===== config.mk =====
export PLATFORM = ihp-sg13g2
export DESIGN_NAME = instr_issue_queue
export DESIGN_NICKNAME = d
export VERILOG_FILES = /design/src/rtl/instr_issue_queue.sv
export SDC_FILE = /design/constraint.sdc
export NUM_CORES = 1
export LEC_CHECK = 0
export BUFFER_PORTS_ARGS = -buffer_cell sg13g2_buf_1
export CAP_MARGIN = 10
export CORE_MARGIN = 17
export CORE_UTILIZATION = 35
export CTS_BUF_LIST = sg13g2_buf_2
export DETAILED_ROUTE_END_ITERATION = 12
export PLACE_DENSITY = 0.6
export SLEW_MARGIN = 10
export SYNTH_ARGS = -nofsm -noshare
export SYNTH_HDL_FRONTEND = slang
export SYNTH_SLANG_ARGS = --single-unit
export TNS_END_PERCENT = 10

===== constraint.sdc =====
create_clock -name clk -period 2.5 [get_ports clk]
set_input_delay 0.125 -clock clk [delete_from_list [all_inputs] [get_ports clk]]
set_output_delay 0.125 -clock clk [all_outputs]
set_load 0.1 [all_outputs]

===== src/rtl/instr_issue_queue.sv =====
// Instruction issue queue: circular FIFO feeding one word per cycle, with NOP stalls after
// streaming opcodes. Define INSTR_ISSUE_QUEUE_BYPASS_EN for cut-through issue into an empty queue.
module instr_issue_queue #(
  parameter int unsigned DEPTH         = 8,
  parameter int unsigned STREAM_CYCLES = 16
) (
  input  logic                     clk,
  input  logic                     rst_n,
  input  logic [63:0]              host_instr,
  input  logic                     host_valid,
  output logic                     host_ready,
  input  logic                     flush,
  output logic [63:0]              instruction,
  output logic [$clog2(DEPTH):0]   q_count,
  output logic                     busy
);

  localparam int unsigned PtrW   = $clog2(DEPTH);
  localparam int unsigned CntW   = PtrW + 1;
  localparam int unsigned StallW = $clog2(STREAM_CYCLES + 1);

  localparam logic [4:0]        OpMac     = 5'b00001;
  localparam logic [4:0]        OpSendW   = 5'b00010;
  localparam logic [63:0]       NopWord   = 64'h1F;
  localparam logic [StallW-1:0] StallLast = StallW'(STREAM_CYCLES - 1);

  typedef enum logic {StIssue, StStall} state_e;

  state_e              state_q, state_d;
  logic [StallW-1:0]   stall_cnt_q, stall_cnt_d;
  logic [63:0]         instr_q, instr_d;
  logic [PtrW-1:0]     rd_ptr_q, rd_ptr_d, wr_ptr_q, wr_ptr_d;
  logic [CntW-1:0]     count_q, count_d;
  logic [63:0]         mem_q [DEPTH];

  logic push, pop, wr_en, bypass;

  // Ready depends only on the registered count, so a same-cycle pop never opens a full queue.
  assign host_ready  = (count_q != CntW'(DEPTH)) && !flush;
  assign push        = host_valid && host_ready;
  assign instruction = instr_q;
  assign q_count     = count_q;
  assign busy        = (count_q != '0) || (state_q == StStall);

  always_comb begin
    state_d     = state_q;
    stall_cnt_d = stall_cnt_q;
    instr_d     = instr_q;
    rd_ptr_d    = rd_ptr_q;
    wr_ptr_d    = wr_ptr_q;
    count_d     = count_q;
    pop         = 1'b0;
    bypass      = 1'b0;
    wr_en       = 1'b0;

    if (flush) begin
      state_d     = StIssue;
      stall_cnt_d = '0;
      instr_d     = '0;
      rd_ptr_d    = '0;
      wr_ptr_d    = '0;
      count_d     = '0;
    end else begin
      case (state_q)
        StIssue: begin
          if (count_q != '0) begin
            pop     = 1'b1;
            instr_d = mem_q[rd_ptr_q];
`ifdef INSTR_ISSUE_QUEUE_BYPASS_EN
          end else if (push) begin
            bypass  = 1'b1;
            instr_d = host_instr;
`endif
          end else begin
            instr_d = '0;
          end
          if (instr_d[4:0] == OpMac || instr_d[4:0] == OpSendW) state_d = StStall;
        end
        StStall: begin
          instr_d = NopWord;
          if (stall_cnt_q == StallLast) begin
            stall_cnt_d = '0;
            state_d     = StIssue;
          end else begin
            stall_cnt_d = stall_cnt_q + StallW'(1);
          end
        end
        default: state_d = StIssue;
      endcase

      wr_en = push && !bypass;
      if (wr_en) wr_ptr_d = wr_ptr_q + PtrW'(1);
      if (pop)   rd_ptr_d = rd_ptr_q + PtrW'(1);
      if (wr_en && !pop)      count_d = count_q + CntW'(1);
      else if (!wr_en && pop) count_d = count_q - CntW'(1);
    end
  end

  always_ff @(posedge clk or negedge rst_n) begin
    if (!rst_n) begin
      state_q     <= StIssue;
      stall_cnt_q <= '0;
      instr_q     <= '0;
      rd_ptr_q    <= '0;
      wr_ptr_q    <= '0;
      count_q     <= '0;
    end else begin
      state_q     <= state_d;
      stall_cnt_q <= stall_cnt_d;
      instr_q     <= instr_d;
      rd_ptr_q    <= rd_ptr_d;
      wr_ptr_q    <= wr_ptr_d;
      count_q     <= count_d;
    end
  end

  // Storage needs no reset: occupancy is tracked solely by the pointers and count.
  always_ff @(posedge clk) begin
    if (wr_en) mem_q[wr_ptr_q] <= host_instr;
  end

endmodule

-- Yosys cells after proc, flatten, opt, wreduce, memory -nomap -nowiden
Memory sizes are Yosys's and may differ from the RTL's.
Cells that the tools add are included.
- bits in registers: 80
- bits in writable memories: 512
- bits of input ports: 68
- output and inout port bits: 70
- memories: 1
- memories (name ; depth ; bits a word ; read ports ; clocked after Yosys merged registers in ; write ports ; line ; text):
    mem_q ; 8 ; 64 ; 1 ; 0 ; 1 ; 34 ; logic [63:0] mem_q [DEPTH];
- $add $sub $neg: 5
- equal/unequal tests: 4
- mux-type cells: 25
- bitwise operators: 1
- reduce and logical (&&, ||, !) cells: 14
- operators by type and width (cell ; count):
    two-way mux 64 bit ; 4
    one-hot mux 64 bit (2 select lines) ; 1
    two-way mux 5 bit ; 3
    two-way mux 3 bit ; 4
    two-way mux 4 bit ; 3
    two-way mux 1 bit ; 9
    adder 3 x 1 -> 3 bit (second input constant) ; 2
    nonzero test 2 bit ; 3
    adder 5 x 1 -> 5 bit (second input constant) ; 1
    equality test 5 x 1 -> 1 bit (second input constant) ; 1
    equality test 5 x 2 -> 1 bit (second input constant) ; 1
    equality test 5 x 4 -> 1 bit (second input constant) ; 1
    adder 4 x 1 -> 4 bit (second input constant) ; 1
    logical AND 1 bit ; 4
    inequality test 4 bit (second input constant) ; 1
    nonzero test 4 bit ; 1
    subtractor 4 x 1 -> 4 bit (second input constant) ; 1
    zero test 1 bit ; 3
    nonzero test 3 bit ; 1
    logical OR 1 bit ; 2
    one-hot mux 1 bit (2 select lines) ; 1
    inverter 1 bit ; 1

-- Depth between registers and ports, before layout
Gate-level depths: netlist of the first run.
- word-level depth: 9
- depth in mapped cells: 11
- mapped depth without buffers: 5

-- Worst setup path after synthesis of the first run
No wires, ideal clock.
- kind: reg2reg
- start point: reg count_q[0], in the netlist q_count[0]
- end point: mem mem_q[1][3]
- arrival: 1.634 ns
- data required time: 2.382 ns
- path slack: 0.748 ns
- stages on the path, launching flop included: 11
- buffers on the path: 5
- period minus slack after synthesis: 1.752 ns
- cell sequence: dfrbpq_1 > buf_16 > nor3_2 > a21oi_2 > buf_8 > and2_2 > buf_8 > nand4_1 > buf_8 > buf_16 > mux2_1
- longest elaborated chain between the ends: 6
- RTL lines (what ; line ; text):
    from (decl) ; 33 ; logic [CntW-1:0] count_q, count_d;
    from (signal assigned) ; 113 ; count_q <= count_d;
    inequality test 4 bit ; 39 ; assign host_ready = (count_q != CntW'(DEPTH)) && !flush;
    logical AND 1 bit ; 39 ;
    named net host_ready ; 11 ; output logic host_ready,
    logical AND 1 bit ; 40 ; assign push = host_valid && host_ready;
    two-way mux 1 bit ; 56 ; if (flush) begin
    two-way mux 1 bit ; 119 ; if (wr_en) mem_q[wr_ptr_q] <= host_instr;
    two-way mux 1 bit (not written as such) ; 119 ;
    to (decl) ; 34 ;
The timed path passes the listed nets, and every way through them passes these cells.

-- Worst setup path in the final report of the first run
- start point: reg count_q[1], in the netlist q_count[1]
- end point: mem mem_q[3][50]
- longest elaborated chain between the ends: 6
- RTL lines (what ; line):
    inequality test 4 bit ; 39
    logical AND 1 bit ; 39
    logical AND 1 bit ; 40
    two-way mux 1 bit ; 56
    two-way mux 1 bit ; 119
    two-way mux 1 bit (not written as such) ; 119
Every way passes these cells.

==> impl_results.md, run 1 <==
- Run status: complete, but fails checks
- Failing checks: max-fanout violations
- Int Power: 19.1 mW
- Share of layout cells above drive strength 1: 0.0899
- Tap cells: 0
- Reg clk slew, reported paths: 60 ps
- Mux cell area share after synthesis: 0.291
- NetSw: 5.75 mW
- Final Cycle Share: 0.784
- Share of the synthesized area in the top cell type: 0.588
- PortBufs: 137
- Finished Cell Area: 0.0566 mm^2
- Top post-synthesis cells by area: dfrbpq_1, mux2_1, mux4_1, buf_16, buf_8
- WP data required: 3080 ps
- Worst flop-to-flop path endpoint: mem_q[3][50]
- RSZ-0062 raised after global routing: false
- Starting Density: 0.355
- Slew HR: 0.809
- GRT Overall Usage: 0.0685
- Startpoint type of the worst setup path: register
- Hold Path Stages: 3
- Post-synthesis simple-gate area fraction: 0.0347
- Synth Area per Inst: 28.3 um^2
- Setup tns final: 0 ps
- WP data arrival: 2540 ps
- Htree depth: 5
- Max IR drop VDD: 4.06 mV
- Fill count: 8241
- Seq pwr share: 0.615
- DR iter-0 viols: 614
- Crit Path Max Fanout: 8
- Crit Reg-Reg Startpoint: q_count[1]
- Hold crit path type: input port to register
- Yosys Warn Count: 1
- Clk network pwr share: 0.169
- Synth Cell Area: 0.0493 mm^2
- Global routing usage on Metal4: 0.000274
- Placed wire-length estimate: 64800 um
- Crit path kind: register to register
- Crit. End Element: register
- Metal2 Use GR: 0.158
- Final Hold Vio Count: 0
- Crit path cell chain: nor3_2 > a21oi_2 > and2_2 > nand4_1 > buf_1 > buf_1 > mux2_1
- Clock Latency Late Sink: 720 ps
- Post-route DRC violation count: 0
- Final WL: 88700 um
- Reg-to-reg slack, setup: 540 ps
- Clk sinks: 592
- Synth Register Bits: 592
- DR WL/cell: 31.6 um
- Boundary Pins: 138
- Peak Freq: 510 MHz
- Busiest layer in global routing: Metal2
- Power density of the placed cells: 439 mW/mm^2
- Core Area: 0.139 mm^2
- MaxCap Viol Count: 0
- Max incr delay on CP: 350 ps
- Vias per cell: 5.51
- Minimum clock period: 1960 ps
- Initial antenna violation count: 1
- Clk buf depth: 4
- Static leakage: 5440 nW
- Vias in the first global route: 17700
- Compound-cell area share of the yosys netlist: 0.0154
- Mapped Cells: 1742
- First-pass GRT wire length: 133000 um
- Setup violators final: 0
- Pin count of the biggest net entering global routing: 17
- Area growth syn-to-layout: 14.8%
- Row cnt: 98
- Post-synth top flop: dfrbpq_1
- Die span in x: 409 um
- Die Ht: 409 um
- Clock Skew: 35.5 ps
- Sw frac: 0.231
- Nets: 2775
- Via count: 15400
- Count of different cell masters after synthesis: 34
- CTS tree: done
- Combinational fraction of design power: 0.216
- DR pass1 iterations: 4
- Placed cell areas: 0.0523 mm^2
- R2R cell count: 7
- WHS Endpoint: mem_q[0][60]
- Hold_sp: host_instr[60]
- GPL Wtd Cong: 0.470
- GR Overflow Total: 0
- Die area: 0.168 mm^2
- Metal3 GRT Util: 0.119
- Antenna-violating nets left: 0
- Largest family of logic cells by synthesized area: multiplexers
- Seq/Total Area, Yosys: 0.588
- Cell mode on critical path: buf_1
- Clock root cell: buf_2
- Synth area leader: dfrbpq_1
- ANT cells: 0
- Slew @ Worst Pin: 480 ps
- Num CTS Buffers: 191
- XOR/XNOR share of the synthesized area: 0.00441
- Slowest cell on the critical path: nand4_1
- Post-CTS sizing: 0
- Max-fanout violation count: 1
- Max-slew violation count: 0
[power groups by stage]
stage	Combinational (mW)	Clock (mW)	Sequential [mW]
3_3_place_gp	5.26	0	15.5
3_5_place_dp	5.30	0	15.5
5_1_grt	5.78	4.73	15.4
2_1_floorplan	3.49	0	16.3
6_report	5.37	4.20	15.3
4_1_cts	5.40	4.26	15.3
[cells by family after synthesis]
group / after synthesis
buffers and inverters: 200
muxes: 656
xor gates and xnor gates: 15
AOI/OAI and AO/OA: 81
other: 1
and+or+nand+nor: 197
DFF: 592
[worst max path at each step]
stage | startpoint | to | depth (start not counted)
floorplan | q_count[0] | mem_q[1][3] | 10
detailed placement | q_count[1] | mem_q[3][45] | 7
finish | q_count[1] | mem_q[3][50] | 7
global route | q_count[1] | mem_q[3][50] | 7
global placement | q_count[1] | mem_q[3][45] | 7
CTS | q_count[1] | mem_q[3][45] | 7
[cell usage in the layout, fill, tap and decap left out, types with 3 or more instances in the layout]
| cell | Yosys | layout |
|---|---|---|
| a21o_1 | 4 | 4 |
| a21oi_1 | 69 | 69 |
| buf_1 | 84 | 300 |
| buf_2 | 17 | 229 |
| buf_4 | 28 | 6 |
| dfrbpq_1 | 592 | 592 |
| dlygate4sd3_1 | 0 | 124 |
| inv_1 | 6 | 79 |
| inv_2 | 1 | 11 |
| mux2_1 | 534 | 534 |
| mux4_1 | 122 | 122 |
| nand2_1 | 11 | 11 |
| nand2b_1 | 4 | 4 |
| nand3_1 | 4 | 4 |
| nand4_1 | 8 | 8 |
| nor2_1 | 88 | 88 |
| nor2b_1 | 60 | 60 |
| nor3_1 | 5 | 5 |
| nor4_1 | 4 | 4 |
| nor4_2 | 3 | 3 |
| o21ai_1 | 6 | 6 |
| or4_1 | 4 | 4 |
| tiehi | 1 | 512 |
| xnor2_1 | 4 | 4 |
| xor2_1 | 11 | 11 |
[routing by layer]
| layer | routed length, um | vias to the layer above |
|---|---|---|
| Metal1 | - | 8315 |
| Metal2 | 47000 | 7054 |
| Metal3 | 41200 | 70 |
| Metal4 | 434 | 2 |
| Metal5 | 14 | - |
[registers in the layout (all words and copies together) (netlist names)]
register     count
instruction     64
mem_q          512
q_count          4
rd_ptr_q         3
stall_cnt_q      5
state_q          1
wr_ptr_q         3
[layout make-up]
class,instances,area (um^2),area share
clock buffer,205,1860,0.0328
clock inverter,83,470,0.00830
inverter,7,39.9,0.000705
multi-input combinational,949,17000,0.301
sequential,592,29000,0.512
tie,512,3720,0.0656
timing repair buffer,454,4510,0.0796
[through the flow]
step / total power [mW] / worst slack, ps / instances / util / hold slack, ps
floorplan: 19.8 / 748 / 2253 / - / 222
global placement: 20.7 / 527 / 2390 / 0.376 / 262
detailed placement: 20.8 / 445 / 2390 / 0.376 / 268
CTS: 25.0 / 423 / 2747 / 0.401 / 1.16
global route: 25.9 / 280 / 2802 / 0.408 / 1.22
finish: 24.9 / 541 / 2802 / 0.408 / 130
[critical path, delay by kind of cell (launching register included)]
kind	cells	cell delay [ps]
compound gates	1	170
simple gates	3	620
buf+inv	2	600
mux	1	190
flops	1	250
[what timing repair did]
action                                  CTS  global route
hold buffers                             69            55
hold endpoints to repair                547           366
endpoints found under the setup margin    0             0
setup buffers                             0             0
[synthesized netlist by cell type, types with 8 or more instances]
cell,count
mux4_1,122
buf_2,17
buf_8,38
nand2_1,11
buf_1,84
nor2b_1,60
nand4_1,8
buf_4,28
dfrbpq_1,592
mux2_1,534
a21oi_1,69
buf_16,26
nor2_1,88
xor2_1,11
Power figures use the tool's default switching activity.
==> run 2: changes to the inputs <==
--- a/config.mk
+++ b/config.mk
@@ -11,7 +11,7 @@
 export CORE_UTILIZATION = 35
 export CTS_BUF_LIST = sg13g2_buf_2
 export DETAILED_ROUTE_END_ITERATION = 12
-export PLACE_DENSITY = 0.6
+export PLACE_DENSITY = 0.62
 export SLEW_MARGIN = 10
 export SYNTH_ARGS = -nofsm -noshare
 export SYNTH_HDL_FRONTEND = slang
==> constraint.sdc (replaced) <==
create_clock -name clk -period 1.8 [get_ports clk]
set_input_delay 0.09 -clock clk [delete_from_list [all_inputs] [get_ports clk]]
set_output_delay 0.09 -clock clk [all_outputs]
set_load 0.1 [all_outputs]
==> run 2 against run 1 <==
Effect of this change: the run still ends with max-fanout violations unresolved; clock-buffer cell count increased by 4; utilization up 0.57 points; sequential power is 39% higher; highest routed layer unchanged.
==> impl_results.md, run 2 (synthesized netlist as in run 1, its figures left out) <==
- Num CTS Buffers: 197 (+3.1%)
- Worst setup path startpoint: q_count[0]
- Placed cell areas: 0.0527 mm^2 (+0.91%)
- WP data arrival: 2210 ps (-330 ps)
- Worst setup endpoint: mem_q[5][43]
- R2R cell count: 7 (unchanged)
- Failing checks: max-fanout violations
- Tap cells: 0 (unchanged)
- Run status: complete, but fails checks
- DR WL/cell: 31.4 um (-0.76%)
- Core Area: 0.139 mm^2 (unchanged)
- Initial antenna violation count: 1 (unchanged)
- Crit. End Element: register
- Max-fanout violation count: 1 (unchanged)
- Power density of the placed cells: 606 mW/mm^2 (+38%)
- Finished Cell Area: 0.0574 mm^2 (+1.4%)
- Clk network pwr share: 0.169 (about the same)
- Final WL: 89000 um (+0.41%)
- Setup tns final: 0 ps (unchanged)
- Max incr delay on CP: 250 ps (-100 ps)
- DR pass1 iterations: 6 (+2)
- Peak Freq: 605 MHz (+18%)
- Crit path cell chain: nor3_2 > a21oi_2 > and2_2 > nand4_1 > buf_4 > buf_1 > mux2_1
- Seq pwr share: 0.611 (-0.004)
- GPL Wtd Cong: 0.467 (-0.72%)
- Placed wire-length estimate: 64400 um (-0.50%)
- Post-route insts no fill: 2835 (+1.2%)
- Area growth syn-to-layout: 16.4%
- Slew @ Worst Pin: 455 ps (-24.6 ps)
- Fill count: 8179 (-0.75%)
- Commonest non-fill, non-tap cells in the layout: dfrbpq_1, mux2_1, tiehi
- Crit Path Max Fanout: 8 (unchanged)
- Slowest cell on the critical path: buf_1
- Crit path kind: register to register
- Number of flip-flops in the largest register: 512 (unchanged)
- Setup violators final: 0 (unchanged)
- Htree depth: 5 (unchanged)
- Static leakage: 5410 nW (-0.57%)
- Hold Path Stages: 3 (unchanged)
- Die Ht: 409 um (unchanged)
- Clk sinks: 592 (unchanged)
- Die area: 0.168 mm^2 (unchanged)
- Post-route DRC violation count: 0 (unchanged)
- WP data required: 2360 ps (-720 ps)
- Starting Density: 0.355 (unchanged)
- First-pass GRT wire length: 135000 um (+0.90%)
- GRT Overall Usage: 0.0689 (+0.000329)
- Top reg by flops: mem_q
- Die span in x: 409 um (unchanged)
- Nets: 2818 (+1.5%)
- Antenna-violating nets left: 0 (unchanged)
- Share of layout cells above drive strength 1: 0.111 (+0.0212)
- Slew HR: 0.818 (+0.00981)
- Startpoint type of the worst setup path: register
- Final Cycle Share: 0.919 (+0.135)
- CTS tree: done
- Boundary Pins: 138 (unchanged)
- Worst flop-to-flop path endpoint: mem_q[5][43]
- Clock Skew: 43.6 ps (+8.10 ps)
- Reg clk slew, reported paths: 60 ps (about the same)
- Via count: 15700 (+1.5%)
- Crit Reg-Reg Startpoint: q_count[0]
- Clock Latency Late Sink: 710 ps (about the same)
- Inst Count DP: 2409 (+0.79%)
- Pin count of the biggest net entering global routing: 17 (unchanged)
- Hold crit path type: input port to register
- Minimum clock period: 1650 ps (-305 ps)
- Max IR drop VDD: 7.37 mV (+81%)
- Max-slew violation count: 0 (unchanged)
- Row cnt: 98 (unchanged)
- Final Hold Vio Count: 0 (unchanged)
- MaxCap Viol Count: 0 (unchanged)
- DR iter-0 viols: 479 (-22%)
- Clk buf depth: 4 (unchanged)
- Most common cell after layout, fill and taps aside: dfrbpq_1
- NetSw: 8.05 mW (+40%)
- Int Power: 26.7 mW (+40%)
- Vias in the first global route: 17800 (+0.76%)
- Reg-to-reg slack, setup: 150 ps (-390 ps)
- Combinational fraction of design power: 0.220 (+0.004)
- Clock root cell: buf_2
- Sw frac: 0.231 (about the same)
- RSZ-0062 raised after global routing: true
- GR Overflow Total: 0 (unchanged)
- Vias per cell: 5.53 (+0.33%)
- Worst hold margin: 124 ps (-6.77 ps)
- PortBufs: 137 (unchanged)
[run 2: cell types whose count changed in the layout (fill, tap and decap cells not counted), sizes merged]
| cell | change |
|---|---|
| antennanp | +1 |
| inv | -9 |
| buf | +24 |
| dlygate4sd3 | +17 |
[run 2: power groups by stage]
stage	combinational (mW)	clock (mW)	sequential [mW]
after CTS	7.67	5.95	21.3
after global routing	8.20	6.63	21.4
after detailed placement	7.45	0	21.5
after floorplan	4.84	0	22.6
after global placement	7.41	0	21.5
final	7.66	5.90	21.2
[run 2: area by class of cell]
type | count | area, um^2 | area share
multi-input cells | 949 | 17000 | 0.297
diodes | 1 | 5.44 | 0.0000948
clock inverters | 74 | 421 | 0.00733
flip-flops and latches | 592 | 29000 | 0.505
clock buffers | 209 | 1900 | 0.0330
repair buffers | 491 | 5300 | 0.0923
tie cells | 512 | 3720 | 0.0647
inverters | 7 | 39.9 | 0.000695
[run 2: worst max-delay path, delay by kind of cell (launching register included)]
kind            cells  cell delay (ps)
compound gates      1              170
buf+inv             2              430
flops               1              230
mux                 1              190
simple gates        3              490
[run 2: per-layer routing]
layer | wire length [um] | track usage | part of all wire | vias up
Metal5 | 14 | 0 | 0.00016 | -
Metal4 | 697 | 0.000124 | 0.0078 | 2
Metal3 | 41300 | 0.118 | 0.46 | 125
Metal2 | 47000 | 0.161 | 0.53 | 7161
Metal1 | - | - | - | 8386
[run 2: worst min-delay path by stage]
stage	from	to	slack [ps]
2_1_floorplan	rst_n	instruction[0]	190
3_3_place_gp	stall_cnt_q[4]	stall_cnt_q[4]	260
3_5_place_dp	stall_cnt_q[4]	stall_cnt_q[4]	270
4_1_cts	host_instr[21]	mem_q[4][21]	0.2
5_1_grt	host_valid	wr_ptr_q[0]	10
6_report	host_instr[0]	mem_q[4][0]	120
[run 2: repair_timing]
item | CTS | global route
hold endpoints to repair | 563 | 429
gates cloned | 0 | 0
hold buffers | 84 | 57
endpoints found under the setup margin | 2 | 171
setup buffers | 1 | 0
pin swaps | 1 | 3
resized for setup | 6 | 7
[run 2: metrics by stage]
step           utilization  setup slack, ps  power [mW]
2_1_floorplan            -             48.2        27.5
3_3_place_gp         0.380              144        28.9
3_5_place_dp         0.380             51.1        29.0
4_1_cts              0.407             37.1        34.9
5_1_grt              0.413            -60.9        36.2
6_report             0.413              146        34.8
==> run 3: changes to the inputs <==
--- a/config.mk
+++ b/config.mk
@@ -7,11 +7,13 @@
 export LEC_CHECK = 0
 export BUFFER_PORTS_ARGS = -buffer_cell sg13g2_buf_1
 export CAP_MARGIN = 10
+export CELL_PAD_IN_SITES_DETAIL_PLACEMENT = 0
+export CELL_PAD_IN_SITES_GLOBAL_PLACEMENT = 1
 export CORE_MARGIN = 17
 export CORE_UTILIZATION = 35
 export CTS_BUF_LIST = sg13g2_buf_2
 export DETAILED_ROUTE_END_ITERATION = 12
-export PLACE_DENSITY = 0.62
+export PLACE_DENSITY_LB_ADDON = 0.1
 export SLEW_MARGIN = 10
 export SYNTH_ARGS = -nofsm -noshare
 export SYNTH_HDL_FRONTEND = slang
==> run 3 against run 2 <==
Effect of this change: the flow still finishes with violations (max-fanout violations); register-to-register slack better by 20 ps; wire length is 4.9% higher; final area rose by 0.17%; clock power about the same; final cell count about the same; largest power group unchanged; combinational power fell by 0.9%; via count fell by 0.76%; die area is the same; power shrank 0.12%; critical path depth did not move; worst setup slack improved by 25 ps; clock skew is 7.0 ps lower.
==> impl_results.md, run 3 (synthesized netlist as in run 1, its figures left out) <==
- Clock Skew: 36.6 ps (-7.00 ps)
- Static leakage: 5400 nW (-0.19%)
- DR pass1 iterations: 4 (-2)
- Max-slew violation count: 0 (unchanged)
- Most common cell after layout, fill and taps aside: dfrbpq_1
- Starting Density: 0.355 (unchanged)
- DR iter-0 viols: 399 (-17%)
- DR WL/cell: 32.9 um (+4.9%)
- Row cnt: 98 (unchanged)
- Run status: complete, but fails checks
- Tap cells: 0 (unchanged)
- Die Ht: 409 um (unchanged)
- Power density of the placed cells: 604 mW/mm^2 (-0.28%)
- Peak Freq: 614 MHz (+1.5%)
- Metal2 Routed Length: 47900 um (+1.8%)
- CTS tree: done
- Minimum clock period: 1630 ps (-24.6 ps)
- Crit Path Max Fanout: 8 (unchanged)
- Final Hold Vio Count: 0 (unchanged)
- First-pass GRT wire length: 138000 um (+2.7%)
- Boundary Pins: 138 (unchanged)
- Crit path kind: register to register
- Initial antenna violation count: 1 (unchanged)
- Slowest cell on the critical path: dfrbpq_1
- Slew HR: 0.816 (-0.00188)
- Area growth syn-to-layout: 16.6%
- Share of layout cells above drive strength 1: 0.109 (-0.00255)
- Number of flip-flops in the largest register: 512 (unchanged)
- WP data arrival: 2180 ps (-30 ps)
- Buffers plus inverters on the worst setup path: 2 (unchanged)
- Vias per cell: 5.48 (-0.79%)
- Antenna-violating nets left: 0 (unchanged)
- GRT Overall Usage: 0.0723 (+0.00346)
- Pin count of the biggest net entering global routing: 17 (unchanged)
- Top reg by flops: mem_q
- Clock root cell: buf_2
- Final Cycle Share: 0.905 (-0.0137)
- PortBufs: 137 (unchanged)
- Storage element area: 0.0290 mm^2 (unchanged)
- Failing checks: max-fanout violations
- Die area: 0.168 mm^2 (unchanged)
- Clk buf depth: 4 (unchanged)
- Slew @ Worst Pin: 460 ps (+4.71 ps)
- Post-route DRC violation count: 0 (unchanged)
- Nets: 2835 (+0.60%)
- Max incr delay on CP: 330 ps (+80 ps)
- Cell mode on critical path: nor2_1
- GPL Wtd Cong: 0.469 (+0.45%)
- Total power draw: 34.8 mW (-0.12%)
- Crit-path leading delay family: simple AND/OR/NAND/NOR gates
- Commonest non-fill, non-tap cells in the layout: dfrbpq_1, mux2_1, tiehi
- Clk sinks: 592 (unchanged)
- Htree depth: 5 (unchanged)
- GR Overflow Total: 0 (unchanged)
- Vias in the first global route: 17600 (-1.1%)
- Setup tns final: 0 ps (unchanged)
- Via count: 15600 (-0.76%)
- Startpoint type of the worst setup path: register
- MaxCap Viol Count: 0 (unchanged)
- Die span in x: 409 um (unchanged)
- Fill count: 8226 (+0.57%)
- Hold crit path type: input port to register
- Multi-input gate area: 0.0170 mm^2 (about the same)
- Clock Latency Late Sink: 730 ps (+20 ps)
- Core Area: 0.139 mm^2 (unchanged)
- Max-fanout violation count: 1 (unchanged)
- Reg clk slew, reported paths: 60 ps (about the same)
- Max IR drop VDD: 5.14 mV (-30%)
- Final WL: 93400 um (+4.9%)
- Crit. End Element: register
- Placed wire-length estimate: 65600 um (+1.8%)
- WP data required: 2350 ps (about the same)
- ANT cells: 0 (-1)
- Crit path cell chain: buf_4 > buf_1 > mux2_1 > nor2_1 > nor4_1 > nor2_1 > nor2_1
- Setup violators final: 0 (unchanged)
- Metal4 wire len: 317 um (-55%)
- Num CTS Buffers: 198 (+0.51%)
- Metal3 routed WL: 45200 um (+9.4%)
run 3: cell count changes in the layout (fill, tap and decap cells not counted):
cell,previous run,this run
buf_2,265,260
nand2_2,2,1
inv_2,11,6
dlygate4sd3_1,141,147
antennanp,1,0
buf_1,264,275
inv_1,70,61
nand2_1,9,10
buf_4,15,19
run 3: final timing paths:
path	from	endpoint	slack, ps	cells past startpoint
worst min register to register	stall_cnt_q[4]	stall_cnt_q[4]	280	2
min in group asynchronous	rst_n	instruction[53]	460	4
max in group asynchronous	rst_n	instruction[40]	910	5
worst min-delay path	host_instr[51]	mem_q[6][51]	120	3
worst max-delay path	rd_ptr_q[1]	instruction[4]	170	7
worst max register to register	rd_ptr_q[1]	instruction[4]	170	7
run 3: power breakdown:
part	switching (mW)	internal (mW)
registers	0.741	20.5
logic	3.81	3.79
clock network	3.50	2.39
total	8.04	26.7
run 3: what timing repair did:
item / CTS / global route
hold buffers: 107 / 40
setup endpoints to repair: 2 / 4
setup buffers: 0 / 2
hold endpoints to repair: 616 / 285
pin swaps: 0 / 1
gates resized for setup: 4 / 10
run 3: through the flow:
stage               area, um^2  hold WS (ps)  setup WS [ps]  instances   util
detailed placement       52800           265            126       2418  0.380
global route             57500          5.12         -0.250       2836  0.414
floorplan                53000           187           48.2       2253      -
global placement         52800           263            121       2418  0.380
finish                   57500           116            170       2836  0.414
CTS                      56800          1.12           34.2       2794  0.409
run 3: per-layer routing:
layer | up-vias | part of all wire | track usage
Metal1 | 8426 | - | -
Metal2 | 7081 | 0.51 | 0.163
Metal3 | 46 | 0.48 | 0.128
Metal4 | 2 | 0.0034 | 0.000398
Metal5 | - | 0.000075 | 0
run 3: cell type report:
class	instances	share of cell area
clock inverter	60	0.00584
timing repair buffer	507	0.0954
sequential	592	0.504
tie	512	0.0646
inverter	7	0.000694
clock buffer	209	0.0330
multi-input combinational	949	0.296
run 3: worst min-delay path, cell delays in order:
cell and delay (ps):
dlygate4sd3_1 380, buf_1 180, mux2_1 150
